`src/rtl/video_timing_detector.sv`:
```
// rtl/video_timing_detector.sv - measures DE/HS/VS raster geometry, recovers pixel coordinates, declares lock
module video_timing_detector #(
    parameter int LOCK_FRAMES = 2,
    parameter int TIMEOUT     = 4095
) (
    input  logic        iClk,
    input  logic        iRst_n,
    input  logic        iDE,
    input  logic        iHS,
    input  logic        iVS,
    output logic        oDE,
    output logic        oHS,
    output logic        oVS,
    output logic [11:0] oX,
    output logic [10:0] oY,
    output logic [11:0] oHTotal,
    output logic [11:0] oHActive,
    output logic [10:0] oVTotal,
    output logic [10:0] oVActive,
    output logic        oLocked,
    output logic        oFrameStart,
    output logic        oErr
);

    localparam int TW = $clog2(TIMEOUT + 1) + 1;

    typedef enum logic [1:0] {IDLE, ACQUIRE, LOCKED} state_t;

    function automatic logic [11:0] inc12(input logic [11:0] v);
        inc12 = (&v) ? v : v + 12'd1;
    endfunction

    function automatic logic [10:0] inc11(input logic [10:0] v);
        inc11 = (&v) ? v : v + 11'd1;
    endfunction

    logic          r_de1, r_hs1, r_vs1, r_de2, r_hs2, r_vs2, r_arm;
    logic [11:0]   r_hcnt, r_hline, r_decnt, r_deline, r_x;
    logic [10:0]   r_linecnt, r_actcnt, r_y;
    logic [TW-1:0] r_to;
    logic [11:0]   r_m_ht, r_m_ha;
    logic [10:0]   r_m_vt, r_m_va;
    logic [7:0]    r_mcnt;
    state_t        r_state;
    logic          r_fs, r_err;

    logic          w_hs_fall, w_vs_fall, w_de_rise, w_de_fall, w_timeout, w_match;
    logic [11:0]   w_f_ht, w_f_ha;
    logic [10:0]   w_f_vt, w_f_va;
    state_t        w_state_n;
    logic [7:0]    w_mcnt_n;
    logic          w_update, w_err;

    // r_arm masks the first compare after reset, where stage 2 still holds the reset value
    always_ff @(posedge iClk or negedge iRst_n) begin
        if (!iRst_n) begin
            r_de1 <= 1'b0; r_hs1 <= 1'b1; r_vs1 <= 1'b1;
            r_de2 <= 1'b0; r_hs2 <= 1'b1; r_vs2 <= 1'b1;
            r_arm <= 1'b0;
        end else begin
            r_de1 <= iDE;   r_hs1 <= iHS;   r_vs1 <= iVS;
            r_de2 <= r_de1; r_hs2 <= r_hs1; r_vs2 <= r_vs1;
            r_arm <= 1'b1;
        end
    end

    assign w_hs_fall = r_arm &  r_hs2 & ~r_hs1;
    assign w_vs_fall = r_arm &  r_vs2 & ~r_vs1;
    assign w_de_rise = r_arm & ~r_de2 &  r_de1;
    assign w_de_fall = r_arm &  r_de2 & ~r_de1;

    // Frame totals include an HS/DE fall that coincides with the closing VS fall
    assign w_f_ht = w_hs_fall ? r_hcnt : r_hline;
    assign w_f_ha = w_de_fall ? r_decnt : r_deline;
    assign w_f_vt = w_hs_fall ? inc11(r_linecnt) : r_linecnt;
    assign w_f_va = w_de_fall ? inc11(r_actcnt) : r_actcnt;
    assign w_match = (w_f_ht == r_m_ht) && (w_f_ha == r_m_ha) &&
                     (w_f_vt == r_m_vt) && (w_f_va == r_m_va);
    assign w_timeout = !w_hs_fall && (r_to == TW'(TIMEOUT - 1));

    always_ff @(posedge iClk or negedge iRst_n) begin
        if (!iRst_n) begin
            r_hcnt    <= '0; r_hline  <= '0;
            r_decnt   <= '0; r_deline <= '0;
            r_linecnt <= '0; r_actcnt <= '0;
            r_x       <= '0; r_y      <= '0;
            r_to      <= '0;
        end else begin
            r_hcnt <= w_hs_fall ? 12'd1 : inc12(r_hcnt);
            if (w_hs_fall) r_hline <= r_hcnt;
            if (w_de_rise)  r_decnt <= 12'd1;
            else if (r_de1) r_decnt <= inc12(r_decnt);
            if (w_de_fall) r_deline <= r_decnt;
            if (w_vs_fall)      r_linecnt <= '0;
            else if (w_hs_fall) r_linecnt <= inc11(r_linecnt);
            if (w_vs_fall)      r_actcnt <= '0;
            else if (w_de_fall) r_actcnt <= inc11(r_actcnt);
            if (w_de_rise)  r_x <= '0;
            else if (r_de1) r_x <= r_x + 12'd1;
            if (w_vs_fall)      r_y <= '0;
            else if (w_de_fall) r_y <= r_y + 11'd1;
            if (w_hs_fall)                   r_to <= '0;
            else if (r_to != TW'(TIMEOUT))   r_to <= r_to + 1'b1;
        end
    end

    // The stored set always equals the last closed frame, so it also drives the measurement outputs
    always_comb begin
        w_state_n = r_state;
        w_mcnt_n  = r_mcnt;
        w_update  = 1'b0;
        w_err     = 1'b0;
        if (w_timeout) begin
            w_state_n = IDLE;
            w_mcnt_n  = '0;
            w_err     = (r_state == LOCKED);
        end else if (w_vs_fall) begin
            case (r_state)
                IDLE: begin
                    w_state_n = ACQUIRE;
                    w_mcnt_n  = '0;
                end
                ACQUIRE: begin
                    w_update = 1'b1;
                    w_mcnt_n = w_match ? ((&r_mcnt) ? r_mcnt : r_mcnt + 8'd1) : 8'd1;
                    if (int'(w_mcnt_n) >= LOCK_FRAMES) w_state_n = LOCKED;
                end
                LOCKED: begin
                    w_update = 1'b1;
                    if (!w_match) begin
                        w_err     = 1'b1;
                        w_mcnt_n  = 8'd1;
                        w_state_n = ACQUIRE;
                    end
                end
                default: w_state_n = IDLE;
            endcase
        end
    end

    always_ff @(posedge iClk or negedge iRst_n) begin
        if (!iRst_n) begin
            r_state <= IDLE;
            r_mcnt  <= '0;
            r_m_ht  <= '0; r_m_ha <= '0; r_m_vt <= '0; r_m_va <= '0;
            r_fs    <= 1'b0;
            r_err   <= 1'b0;
        end else begin
            r_state <= w_state_n;
            r_mcnt  <= w_mcnt_n;
            if (w_update) begin
                r_m_ht <= w_f_ht; r_m_ha <= w_f_ha;
                r_m_vt <= w_f_vt; r_m_va <= w_f_va;
            end
            r_fs  <= w_vs_fall;
            r_err <= w_err;
        end
    end

    always_ff @(posedge iClk or negedge iRst_n) begin
        if (!iRst_n) begin
            oDE <= 1'b0; oHS <= 1'b1; oVS <= 1'b1;
            oX  <= '0;   oY  <= '0;
            oHTotal <= '0; oHActive <= '0; oVTotal <= '0; oVActive <= '0;
            oLocked <= 1'b0; oFrameStart <= 1'b0; oErr <= 1'b0;
        end else begin
            oDE <= r_de2; oHS <= r_hs2; oVS <= r_vs2;
            oX  <= r_x;   oY  <= r_y;
            oHTotal <= r_m_ht; oHActive <= r_m_ha; oVTotal <= r_m_vt; oVActive <= r_m_va;
            oLocked     <= (r_state == LOCKED);
            oFrameStart <= r_fs;
            oErr        <= r_err;
        end
    end

endmodule

```
`config.mk`:
```
export PLATFORM = asap7
export DESIGN_NAME = video_timing_detector
export DESIGN_NICKNAME = d
export VERILOG_FILES = /design/src/rtl/video_timing_detector.sv
export SDC_FILE = /design/constraint.sdc
export NUM_CORES = 1
export LEC_CHECK = 0
export BUFFER_PORTS_ARGS = -buffer_cell BUFx2_ASAP7_75t_R
export CORE_MARGIN = 1.5
export CORE_UTILIZATION = 61
export CORNER = TC
export CTS_BUF_LIST = BUFx16f_ASAP7_75t_R
export DETAILED_ROUTE_END_ITERATION = 12
export GPL_ROUTABILITY_DRIVEN = 0
export HOLD_SLACK_MARGIN = 3.0
export PLACE_DENSITY = 0.91
export SKIP_LAST_GASP = 1
export SYNTH_ARGS = -nofsm -noshare
export SYNTH_HDL_FRONTEND = slang
export SYNTH_SLANG_ARGS = --single-unit
```
`constraint.sdc`:
```
# times in ps, capacitances in fF
create_clock -name iClk -period 650 [get_ports iClk]
set_clock_uncertainty 15 [all_clocks]
set_input_delay 65 -clock iClk [delete_from_list [all_inputs] [get_ports iClk]]
set_output_delay 65 -clock iClk [all_outputs]
set_load 5 [all_outputs]
```
### Word-level counts from Yosys, hierarchy flattened

Cells that the tools add are included.

* register bits: 246
* output and inout port bits: 75
* logic and storage cells: 126
* bits of input ports: 5

* magnitude comparators: 1
* reductions and logical operators: 20
* mux-type cells: 37
* add/subtract/negate cells: 8
* equal/unequal tests: 12
* bitwise operators: 12

Operators by type and width (number)
* two-way mux 12 bit: 9
* two-way mux 11 bit: 8
* two-way mux 8 bit: 5
* adder 12 x 1 -> 12 bit (second input constant): 3
* adder 11 x 1 -> 11 bit (second input constant): 3
* two-way mux 13 bit: 2
* equality test 12 bit: 2
* case mux 8 bit (3 select lines): 1
* AND reduction 12 bit: 2
* equality test 11 bit: 2
* AND reduction 11 bit: 2
* adder 13 x 1 -> 13 bit (second input constant): 1
* equality test 13 x 12 -> 1 bit (second input constant): 1
* inequality test 13 x 12 -> 1 bit (second input constant): 1
* adder 8 x 1 -> 8 bit (second input constant): 1
* bitwise AND 1 bit: 8
* >= comparator 8 x 2 -> 1 bit (second input constant): 1
* two-way mux 2 bit: 4
* AND reduction 8 bit: 1
* nonzero test 2 bit: 4
* two-way mux 1 bit: 7
* inequality test 3 bit (second input constant): 2
* case mux 2 bit (3 select lines): 1
* AND reduction 3 bit: 2
* 10 further kinds: 17

### Depth between registers and ports, before layout

Gate-level depths: netlist (run 1).

* word-level depth: 13
* gate-level depth with buffers: 15
* mapped depth without buffers: 10

### Least setup slack after synthesis (run 1)

No wires, ideal clock.

* path type: register to register
* start: register r_actcnt[0]
* end: register r_mcnt[6]
* library setup time: 26.9 ps
* stages on the path, launching flop included: 14
* data required time: 608.1 ps
* period minus slack after synthesis: 554.7 ps
* data arrival time: 512.8 ps
* path buffers: 3
* path slack: 95.3 ps
* cell sequence: DFFASRHQNx1 OR5x1 OR4x1 BUFx6f OR3x1 BUFx6f AND3x1 OR4x1 OR5x1 OR4x1 OR4x1 BUFx6f AO21x1 AOI22x1

* longest elaborated chain between the ends: 9
* elaborated cells on any way between the ends: 12
* those cells by class: add/sub: 1; eq/ne: 2; mux: 6; reduce/logical: 3

Ends and longest elaborated chain
* start: declaration: RTL line 39 `logic [10:0] r_linecnt, r_actcnt, r_y;`
* start signal: assignment: RTL line 97 `else if (w_de_fall) r_actcnt <= inc11(r_actcnt);`
* adder 11 x 1 -> 11 bit / AND reduction 11 bit (equally long branches): RTL line 34 `inc11 = (&v) ? v : v + 11'd1;`
* two-way mux 11 bit
* two-way mux 11 bit (*)
* equality test 11 bit (*): RTL line 78 `(w_f_vt == r_m_vt) && (w_f_va == r_m_va);`
* logical AND 1 bit (*): RTL line 78
* two-way mux 8 bit: RTL line 125 `w_mcnt_n = w_match ? ((&r_mcnt) ? r_mcnt : r_mcnt + 8'd1) : 8'd1;`
* case mux 8 bit (3 select lines): RTL line 118 `case (r_state)`
* two-way mux 8 bit: RTL line 117 `end else if (w_vs_fall) begin`
* two-way mux 8 bit: RTL line 113 `if (w_timeout) begin`
* end signal: assignment: RTL line 150 `r_mcnt <= w_mcnt_n;`
* end: declaration: RTL line 43 `logic [7:0] r_mcnt;`

Mark *: on every way between the ends. The rest lies on a longest branch, timed or not. The select of a mux whose other input is x is not followed.
A chain may end at the register's enable or synchronous reset.

### Worst setup path in the final report (run 1)

* start: register r_arm
* end: register r_mcnt[3]

* longest elaborated chain between the ends: 11
* elaborated cells on any way between the ends: 27
* those cells by class: eq/ne: 5; mux: 8; bitwise: 6; reduce/logical: 8

Ends and longest elaborated chain
* start: declaration: RTL line 37 `logic r_de1, r_hs1, r_vs1, r_de2, r_hs2, r_vs2, r_arm;`
* start signal: assignment: RTL line 59 `r_arm <= 1'b0;`
* start signal: assignment: RTL line 63 `r_arm <= 1'b1;`
* bitwise AND 1 bit, on equally long branches (2 in a row): RTL line 67, 70
* two-way mux 12 bit, on equally long branches
* equality test 12 bit: RTL line 77 `assign w_match = (w_f_ht == r_m_ht) && (w_f_ha == r_m_ha) &&`
* logical AND 1 bit (2 in a row): RTL line 77
* logical AND 1 bit: RTL line 78
* two-way mux 8 bit: RTL line 125
* case mux 8 bit (3 select lines): RTL line 118
* two-way mux 8 bit: RTL line 117
* two-way mux 8 bit: RTL line 113

Several ways; a longest one is shown, not always the timed one. The select of a mux whose other input is x is not followed.

==> results of run 1 <==
-- area by class of cell --
type | count | area [µm²]
Inverter | 194 | 8.486
Fill cell | 1224 | 79.13
Multi-Input combinational cell | 639 | 64.68
Tap cell | 122 | 3.558
Sequential cell | 246 | 93.25
Clock inverter | 10 | 1.152
Tie cell | 247 | 10.80
Timing Repair Buffer | 105 | 8.063
Clock buffer | 15 | 4.811
-- cells in the final DEF (no fill, tap or decap), types with 3 or more instances in the layout --
master	instances
NOR2x1	41
AOI21x1	28
AND4x1	11
TIEHIx1	247
INVx1	198
AND3x1	109
OR2x2	23
BUFx2	85
BUFx3	18
AO32x1	3
XOR2x2	20
OAI22x1	7
OR3x1	66
OA21x2	49
AND2x2	51
DFFASRHQNx1	246
OR5x1	17
OR4x1	22
XNOR2x2	31
NAND2x1	49
OA211x2	16
BUFx16f	15
OAI21x1	25
AO21x1	59
-- layer usage --
metal	vias up	global-route usage (%)
M7	-	0
M4	74	2.068
M2	6106	23.34
M3	868	19.94
M5	2	1.445
M1	4075	-
M6	0	0
-- power groups by stage --
stage          clock [µW]  sequential, µW  combinational [µW]
5_1_grt               339             545                 419
3_5_place_dp            0             547                 399
2_1_floorplan           0             534                 324
3_3_place_gp            0             544                 394
6_report              326             540                 401
4_1_cts               327             539                 401
-- cells by family after synthesis --
| logic type | share of synthesized area [%] |
|---|---|
| AOI/OAI and AO/OA | 12.32 |
| DFF | 54.88 |
| other | 0.02574 |
| and+or+nand+nor | 20.93 |
| buffers and inverters | 7.028 |
| xor gates and xnor gates | 4.814 |
-- worst reg2reg max path: stages, from the launching register on --
cell and delay, ps:
DFFASRHQNx1 87, NOR2x1 31, BUFx3 36, AND2x2 46, AND3x1 28, OR5x1 46, OR5x1 53, OR5x1 54
OR4x1 58, OR4x1 84, OA21x2 45, OAI22x1 13
-- final timing paths --
check	startpoint	end	slack, ps	cells after the start
setup / recovery	r_arm	r_mcnt[3]	33	11
hold / removal	iRst_n	oX[9]	-11	2
setup reg to reg	r_arm	r_mcnt[3]	33	11
hold reg to reg	r_err	oErr	31	1
max in group asynchronous	iRst_n	oHTotal[8]	420	3
min in group iClk	iHS	r_hs1	18	3
-- registers in the layout, summed over array words and instances, names as in the netlist, 2 cells and up --
name       flops
r_linecnt     11
oY            11
oHActive      12
r_x           12
r_hline       12
r_m_ha        12
oVActive      11
r_decnt       12
r_m_vt        11
r_actcnt      11
oVTotal       11
r_m_ht        12
r_m_va        11
r_hcnt        12
oHTotal       12
r_y           11
r_mcnt         8
r_deline      12
oX            12
r_to          13
r_state        2
-- synthesized netlist by cell type, drive strengths merged (22+ instances only) --
| cell type | number | area [µm²] |
|---|---|---|
| DFFASRHQN | 246 | 93.25 |
| OR3 | 66 | 5.774 |
| OR2 | 23 | 2.012 |
| OA21 | 49 | 5.001 |
| NOR2 | 41 | 3.587 |
| BUF | 43 | 3.455 |
| XNOR2 | 31 | 4.972 |
| AO21 | 59 | 5.161 |
| AND3 | 109 | 9.535 |
| OAI21 | 25 | 2.916 |
| AND2 | 51 | 4.461 |
| OR4 | 22 | 2.245 |
| AOI21 | 28 | 3.266 |
| INV | 194 | 8.486 |
| NAND2 | 49 | 4.287 |
-- stage by stage --
step	area, µm²	utilization [%]	power (µW)	worst slack, ps
3_3_place_gp	188.3	68.75	938.3	55.30
3_5_place_dp	188.3	68.75	945.5	43.35
6_report	194.8	71.11	1266	33.34
4_1_cts	194.8	71.11	1267	43.28
5_1_grt	194.8	71.11	1303	24.54
2_1_floorplan	180.7	-	857.7	95.32
-- repair_timing --
item	4_1_cts	5_1_grt
gates resized for setup	0	0
hold buffers	7	0
endpoints found under the hold margin	31	0
==> impl_results.md, run 1 <==
- Die ar.: about 390 µm²
- Fmax: between 1500 and 2000 MHz
- Vias: roughly 11k
- PD cells: 6500 nW/µm²
- Syn avg cell area: between 0.15 and 0.2 µm²
- Num CTS Buffers: 15
- Synthesized area: 169.9 µm²
- Clk pin slew, worst setup/hold paths: 17 ps
- Max Cap Viol: 0
- CP Class: reg -> reg
- Critical-path maximum fanout: 15
- # Post-CTS Setup Buffers: 0
- Global-route wire length before repair: approximately 5000 µm
- Unrepaired setup endpoints after global routing: no
- M3 wire length: about 1600 µm
- Root buffer cell: BUFx16f
- Synth Instances: 1123
- Final setup viols: 0
- IO Pins: 80
- Core Footprint: roughly 270 µm²
- Tmin final: 616.7 ps
- Routed WL per cell: just under 2 µm
- Pins Over Slew Limit: 0
- Logic pwr share: between 30% and 40%
- Slew @ Worst Pin: 269.4 ps
- Kind of end point of the critical path: register
- Final WL: ~3100 µm
- Die Wd: about 20 µm
- Hold_ws: -11.36 ps
- Drt drc: 0
- PortBufs: 79
- Asr flop ratio synth: 100.0%
- Router iterations before antenna repair: 4
- Post-route ant nets: 0
- Max VDD drop: 6456 µV
- GRT Overall Usage: 9.547%
- Pleak: ~0.13 µW
- CP startpoint kind: register
- Vias/cell: roughly 7.1
- Top delay family on crit path: simple AND/OR/NAND/NOR gates
- CTS tree: done
- Inst Count DP: 1546
- Largest net degree at the start of global routing: 84
- Setup TNS: 0 ps
- FP Rows: slightly above 60
- Sw frac: about a third
- Vias in the first global route: 10.03k
- CP Data Required Time: 680 ps
- CP dominant cell by count: OR5x1
- Slowest cell on crit path: DFFASRHQNx1
- Final net count: roughly 1.5k
- M4 WL post-DR: roughly 430 µm
- FF+latch count, synth: 246
- Status: finished, violations left
- Yosys warnings: 1
- CP arrival: ~650 ps
- Initial Util: roughly 62%
- H-Tree Depth: 1
- Seq pwr share: 42.6%
- Total clock sinks: between 200 and 250
- Ys flop type: DFFASRHQNx1
- Area delta synth->final: 14.65%
- P_int: slightly above 800 µW
- Final hold violation count: 6
- Top Layer Used: M6
- Worst hold path type: in -> async
- Sw Pwr: between 400 and 500 µW
- Proportion of layout cells with a drive suffix above 1: ~22%
- Sequential share of the synthesized area: between 50 and 60%
- Worst path buffer plus inverter count: 1
- Initial DRC Count: 381
- Failing checks: hold timing
- Crit-path max cell delay: 87 ps
- Worst-case clock buffer depth: 3
- CP cell instances: NOR2x1 > BUFx3 > AND2x2 > AND3x1 > OR5x1 > OR5x1 > OR5x1 > OR4x1 > OR4x1 > OA21x2 > OAI22x1
- Slew headroom: 15.81%
- Skew-Pair Late Insertion Delay: 70 ps
- Hpwl dp: 2220 µm
- Chip height: ~20 µm
- Remaining global-route overflow: 0
- Diodes inserted: 0
- Yosys cell types: 32
- Wl on M2: between 1000 and 1500 µm
- Non-Filler Instances: 1578
- Clk pwr share: about a quarter
- Period utilization: between 90% and 100%
(Power assumes the default switching activity.)
==> inputs of run 2 (changes only) <==
--- a/config.mk
+++ b/config.mk
@@ -6,14 +6,16 @@
 export NUM_CORES = 1
 export LEC_CHECK = 0
 export BUFFER_PORTS_ARGS = -buffer_cell BUFx2_ASAP7_75t_R
+export CELL_PAD_IN_SITES_DETAIL_PLACEMENT = 1
+export CELL_PAD_IN_SITES_GLOBAL_PLACEMENT = 1
 export CORE_MARGIN = 1.5
-export CORE_UTILIZATION = 61
+export CORE_UTILIZATION = 50
 export CORNER = TC
 export CTS_BUF_LIST = BUFx16f_ASAP7_75t_R
 export DETAILED_ROUTE_END_ITERATION = 12
 export GPL_ROUTABILITY_DRIVEN = 0
 export HOLD_SLACK_MARGIN = 3.0
-export PLACE_DENSITY = 0.91
+export PLACE_DENSITY = 0.9
 export SKIP_LAST_GASP = 1
 export SYNTH_ARGS = -nofsm -noshare
 export SYNTH_HDL_FRONTEND = slang
==> run 2 against run 1 <==
The run now ends clean. Clock power is 1% higher. Register-to-register slack better by 8 ps. Final area hardly changed. Final cell count is 0.70% higher. Largest cell class unchanged.
==> impl_results.md, run 2 (synthesis results as in run 1) <==
- Diodes inserted: 0
- Max VDD drop: 2091 µV
- Num CTS Buffers: 15
- Status: finished, final reports clean
- Final hold violation count: 0
- Final setup viols: 0
- Reg2reg start: r_arm
- Tmin final: 608.6 ps
- Clk pin slew, worst setup/hold paths: around 16 ps
- Largest net degree at the start of global routing: 98
- Slew @ Worst Pin: 203.9 ps
- Fmax: between 1500 and 2000 MHz
- Total clock sinks: roughly 250
- Drt drc: 0
- Chip height: approximately 21 µm
- Hpwl dp: 2492 µm
- CTS tree: done
- Core Footprint: approximately 330 µm²
- Worst setup path endpoint: r_mcnt[2]
- Global-route wire length before repair: about 5600 µm
- Final instance area: 194.8 µm²
- # hold bufs at CTS: 7
- Setup TNS: 0 ps
- Crit path from: r_arm
- Worst-case clock buffer depth: 3
- Die ar.: about 460 µm²
- Final net count: 1452
- PD cells: 6542 nW/µm²
- Vias/cell: approximately 7.1
- H-Tree Depth: 1
- Unrepaired setup endpoints after global routing: no
- Pins Over Slew Limit: 0
- Most frequent cells in the layout: TIEHIx1 (247), DFFASRHQNx1 (246), INVx1 (194), AND3x1 (109), BUFx2 (85)
- Area delta synth->final: 14.66%
- Final WL: ~3500 µm
- # fillers: 2272
- Die Wd: between 20 and 25 µm
- Reg with most FFs: r_to
- FP Rows: 67
- Placement Cell Area: between 150 and 200 µm²
- Routed WL per cell: approximately 2.2 µm
- IO Pins: 80
- Commonest non-fill, non-tap cell in the layout: TIEHIx1
- PortBufs: 79
- # Post-CTS Setup Buffers: 0
- Critical-path maximum fanout: 12
- Pleak: around 0.13 µW
- Slew headroom: between 30% and 40%
- Router iterations before antenna repair: 4
- Post-cts sizing count: 0
- R2R Path End: r_mcnt[2]
- CP startpoint kind: register
- CP arrival: 635 ps
- Multi-input gate area in the final layout: 64.68 µm²
- Initial DRC Count: between 300 and 400
- CP Class: reg -> reg
- Max Cap Viol: 0
- Register area: about 93 µm²
- Kind of end point of the critical path: register
- R2R cell count: 11
- GRT Overall Usage: roughly 9%
- Root buffer cell: BUFx16f
- Worst hold path type: in -> async
- Proportion of layout cells with a drive suffix above 1: a little over a fifth
- CP Data Required Time: 676 ps
- Initial Util: approximately 50%
- Period utilization: a little over nine tenths
- Skew-Pair Late Insertion Delay: about 70 ps
- Max reg flops: 13
- Remaining global-route overflow: 0
- R2R setup slack: between 40 and 50 ps
- Vias: about 11k
- Post-route ant nets: 0
- Vias in the first global route: 10.79k
==> run 2: cell types whose count changed in the layout (fill, tap and decap cells not counted) <==
cell | previous run | this run
BUFx3 | 18 | 16
BUFx6f | 2 | 3
CKINVDCx5p33 | 1 | 0
CKINVDCx8 | 1 | 0
INVx1 | 198 | 194
INVx2 | 1 | 5
INVx4 | 2 | 1
INVx6 | 0 | 2
INVx8 | 0 | 1
==> run 2: routing by layer <==
| layer | GRT usage, % | vias up | wire, µm |
|---|---|---|---|
| M1 | - | 4073 | - |
| M2 | 21.24 | 6461 | 1196 |
| M3 | 20.34 | 694 | 1884 |
| M4 | 1.424 | 73 | 352 |
| M5 | 1.163 | 0 | 60 |
| M6 | 0 | 0 | 0 |
| M7 | 0 | - | 0 |
==> run 2: cell type report <==
cell class / count / area share [%]
sequential: 246 / 47.86
multi-input combinational: 639 / 33.20
tie: 247 / 5.545
inverter: 194 / 4.355
timing repair buffer: 104 / 4.123
clock buffer: 15 / 2.469
tap: 134 / 2.006
clock inverter: 10 / 0.4415
==> run 2: per-stage QoR <==
step                total power, µW  utilization (%)  hold slack, ps  instances  worst slack [ps]
floorplan                     857.7                -           23.33       1369             95.32
global placement              941.4            56.63           31.74       1557             52.43
detailed placement            949.5            56.63           32.72       1557             48.23
CTS                            1278            58.49           15.68       1589             47.42
global route                   1315            58.49           13.80       1589             32.80
finish                         1275            58.49           11.01       1589             41.44
==> run 2: report_power, final <==
group,switching (µW),total [µW],leakage [µW],internal [µW]
clock,163,330,0.00867,167
combinational,218,404,0.0808,186
sequential,73.3,540,0.0391,467
total,454,1270,0.129,820
==> run 2: worst min path at each step <==
stage	from	end	slack, ps	depth (start not counted)
floorplan	iRst_n	oHS	23	0
global placement	r_fs	oFrameStart	32	1
detailed placement	r_fs	oFrameStart	33	1
CTS	iRst_n	oX[5]	16	2
global route	iRst_n	oX[9]	14	2
finish	iRst_n	oX[5]	11	2
==> run 2: worst max-delay path, stage by stage (launching register included) <==
cell,delay [ps]
DFFASRHQNx1,86
NOR2x1,47
BUFx3,37
OA211x2,40
OR3x1,30
OR4x1,36
OR5x1,46
OR5x1,47
OR4x1,57
OR4x1,82
OA21x2,43
OAI22x1,13
==> inputs of run 3 (changes only) <==
--- a/config.mk
+++ b/config.mk
@@ -8,6 +8,7 @@
 export BUFFER_PORTS_ARGS = -buffer_cell BUFx2_ASAP7_75t_R
 export CELL_PAD_IN_SITES_DETAIL_PLACEMENT = 1
 export CELL_PAD_IN_SITES_GLOBAL_PLACEMENT = 1
+export CORE_ASPECT_RATIO = 1.5
 export CORE_MARGIN = 1.5
 export CORE_UTILIZATION = 50
 export CORNER = TC
@@ -15,6 +16,7 @@
 export DETAILED_ROUTE_END_ITERATION = 12
 export GPL_ROUTABILITY_DRIVEN = 0
 export HOLD_SLACK_MARGIN = 3.0
+export MAX_ROUTING_LAYER = M5
 export PLACE_DENSITY = 0.9
 export SKIP_LAST_GASP = 1
 export SYNTH_ARGS = -nofsm -noshare
==> run 3 against run 2 <==
The run now ends with slew limit unresolved. Total power fell by 0.99%. Non-clock buffer count rose by 1. Core utilization fell by 0.35 points. Sequential share of layout area fell by 0.19 points. Combinational power barely moved. Final area rose by 0.39%. Worst setup slack got worse by 0.17 ps. Clock power fell by 3%. Largest cell class unchanged. Wire length fell by 3.6%. First-iteration DRC count fell by 13%. Fmax barely moved. Final cell count rose by 1.9%.
==> impl_results.md, run 3 (synthesis results as in run 1) <==
- Slew headroom: -0.4759%
- Final setup viols: 0
- Non-Filler Instances: 1619
- Num CTS Buffers: 14
- Core Footprint: ~340 µm²
- Pins Over Slew Limit: 14
- Drt drc: 0
- GRT Overall Usage: around 11%
- Inst Count DP: around 1.6k
- Die ar.: between 400 and 500 µm²
- Max VDD drop: about 2800 µV
- Vias/cell: slightly below 7
- Status: finished, violations left
- Period utilization: between 90% and 100%
- CP Class: reg -> reg
- Post-route ant nets: 0
- H-Tree Depth: 1
- Commonest non-fill, non-tap cell in the layout: TIEHIx1
- Fin util: 58.14%
- Final net count: ~1.5k
- Wl on M2: between 1000 and 1500 µm
- Slew @ Worst Pin: around 320 ps
- Initial Util: 50.51%
- Setup WS pre-CTS: between 40 and 50 ps
- Vias: between 10k and 15k
- Proportion of layout cells with a drive suffix above 1: a little over a fifth
- Hpwl dp: approximately 2400 µm
- FP Rows: 83
- Failing checks: slew limit
- Setup TNS: 0 ps
- Max Cap Viol: 0
- Critical-path maximum fanout: 15
- Setup WS post-layout: 41.27 ps
- M4 WL post-DR: around 280 µm
- Most frequent cells in the layout: TIEHIx1 (247), DFFASRHQNx1 (246), INVx1 (194), AND3x1 (109), BUFx2 (86)
- Die Wd: between 15 and 20 µm
- Fmax: between 1500 and 2000 MHz
- Global-route wire length before repair: 5396 µm
- CP startpoint kind: register
- CP Data Required Time: about 680 ps
- Total clock sinks: between 200 and 250
- Pleak: 0.1284 µW
- Root buffer cell: BUFx16f
- Area delta synth->final: 15.11%
- Router iterations before antenna repair: 4
- CTS tree: done
- Skew-Pair Late Insertion Delay: approximately 70 ps
- Post-cts sizing count: 0
- CP arrival: between 600 and 700 ps
- Max reg flops: 13
- Largest net degree at the start of global routing: 110
- M3 wire length: ~1900 µm
- Kind of end point of the critical path: register
- Remaining global-route overflow: 0
- Diodes inserted: 0
- PD cells: 6452 nW/µm²
- Clk pin slew, worst setup/hold paths: 17 ps
- Routed WL per cell: around 2.1 µm
- Unrepaired setup endpoints after global routing: no
- Chip height: 25.58 µm
- Tmin final: between 600 and 700 ps
- # fillers: about 2.4k
- Final WL: 3370 µm
- Worst-case clock buffer depth: 3
- Final hold violation count: 0
- Vias in the first global route: around 11k
- Multi-input gate area in the final layout: ~65 µm²
- Worst hold path type: in -> async
- Placement Cell Area: between 150 and 200 µm²
- Initial DRC Count: ~270
- Reg with most FFs: r_to
- Final instance area: roughly 200 µm²
- IO Pins: 80
- R2R cell count: 10
- Register area: 93.25 µm²
- PortBufs: a little under 80
[run 3: changes by cell type in the layout (fill, tap and decap cells not counted)]
cell    before  now
INVx2        5    3
INVx6        2    0
BUFx10       0    1
BUFx2       85   86
BUFx6f       3    2
INVx4        1    2
INVx5        1    2
INVx8        1    0
[run 3: final timing paths]
path / endpoint / slack (ps) / start
setup / recovery: r_mcnt[2] / 41 / r_arm
hold / removal: r_x[11] / 8 / iRst_n
setup reg to reg: r_mcnt[2] / 41 / r_arm
hold reg to reg: oFrameStart / 29 / r_fs
max in group asynchronous: oHS / 407 / iRst_n
min in group iClk: r_hs1 / 17 / iHS
[run 3: what timing repair did]
action / in CTS / in global routing
hold endpoints to repair: 35 / 5
hold buffers: 7 / 1
setup buffers: 0 / 0
[run 3: critical path: stages, from the launching register on]
cell and delay (ps):
DFFASRHQNx1 85, NOR2x1 65, AND4x1 37, OR4x1 38
OR5x1 39, OR5x1 48, OR5x1 51, OR4x1 57
OR4x1 83, OA21x2 44, OAI22x1 13
[run 3: layout make-up]
type | count | share of cell area [%]
Sequential cell | 246 | 47.68
Clock inverter | 7 | 0.2833
Clock buffer | 15 | 2.460
Timing Repair Buffer | 105 | 4.174
Tap cell | 166 | 2.475
Inverter | 194 | 4.338
Tie cell | 247 | 5.524
Multi-Input combinational cell | 639 | 33.07
[run 3: report_power, final]
part	internal [µW]	total (µW)	switching, µW
Clock	164	319	155
Combinational	186	404	217
Sequential	467	539	72.6
Total	817	1260	444
[run 3: per-layer routing]
metal / part of all wire (%) / up-vias / track usage (%)
M1: - / 4071 / -
M2: 34 / 6394 / 19.33
M3: 56 / 566 / 20.28
M4: 8.2 / 59 / 1.382
M5: 1.6 / 0 / 1.454
M6: 0 / 0 / -
M7: 0 / - / -
[run 3: through the flow]
stage               power (µW)  hold WS, ps
detailed placement       949.9        33.15
floorplan                857.7        23.33
finish                    1262        7.619
CTS                       1269        9.197
global route              1302        7.332
global placement         943.4        33.20
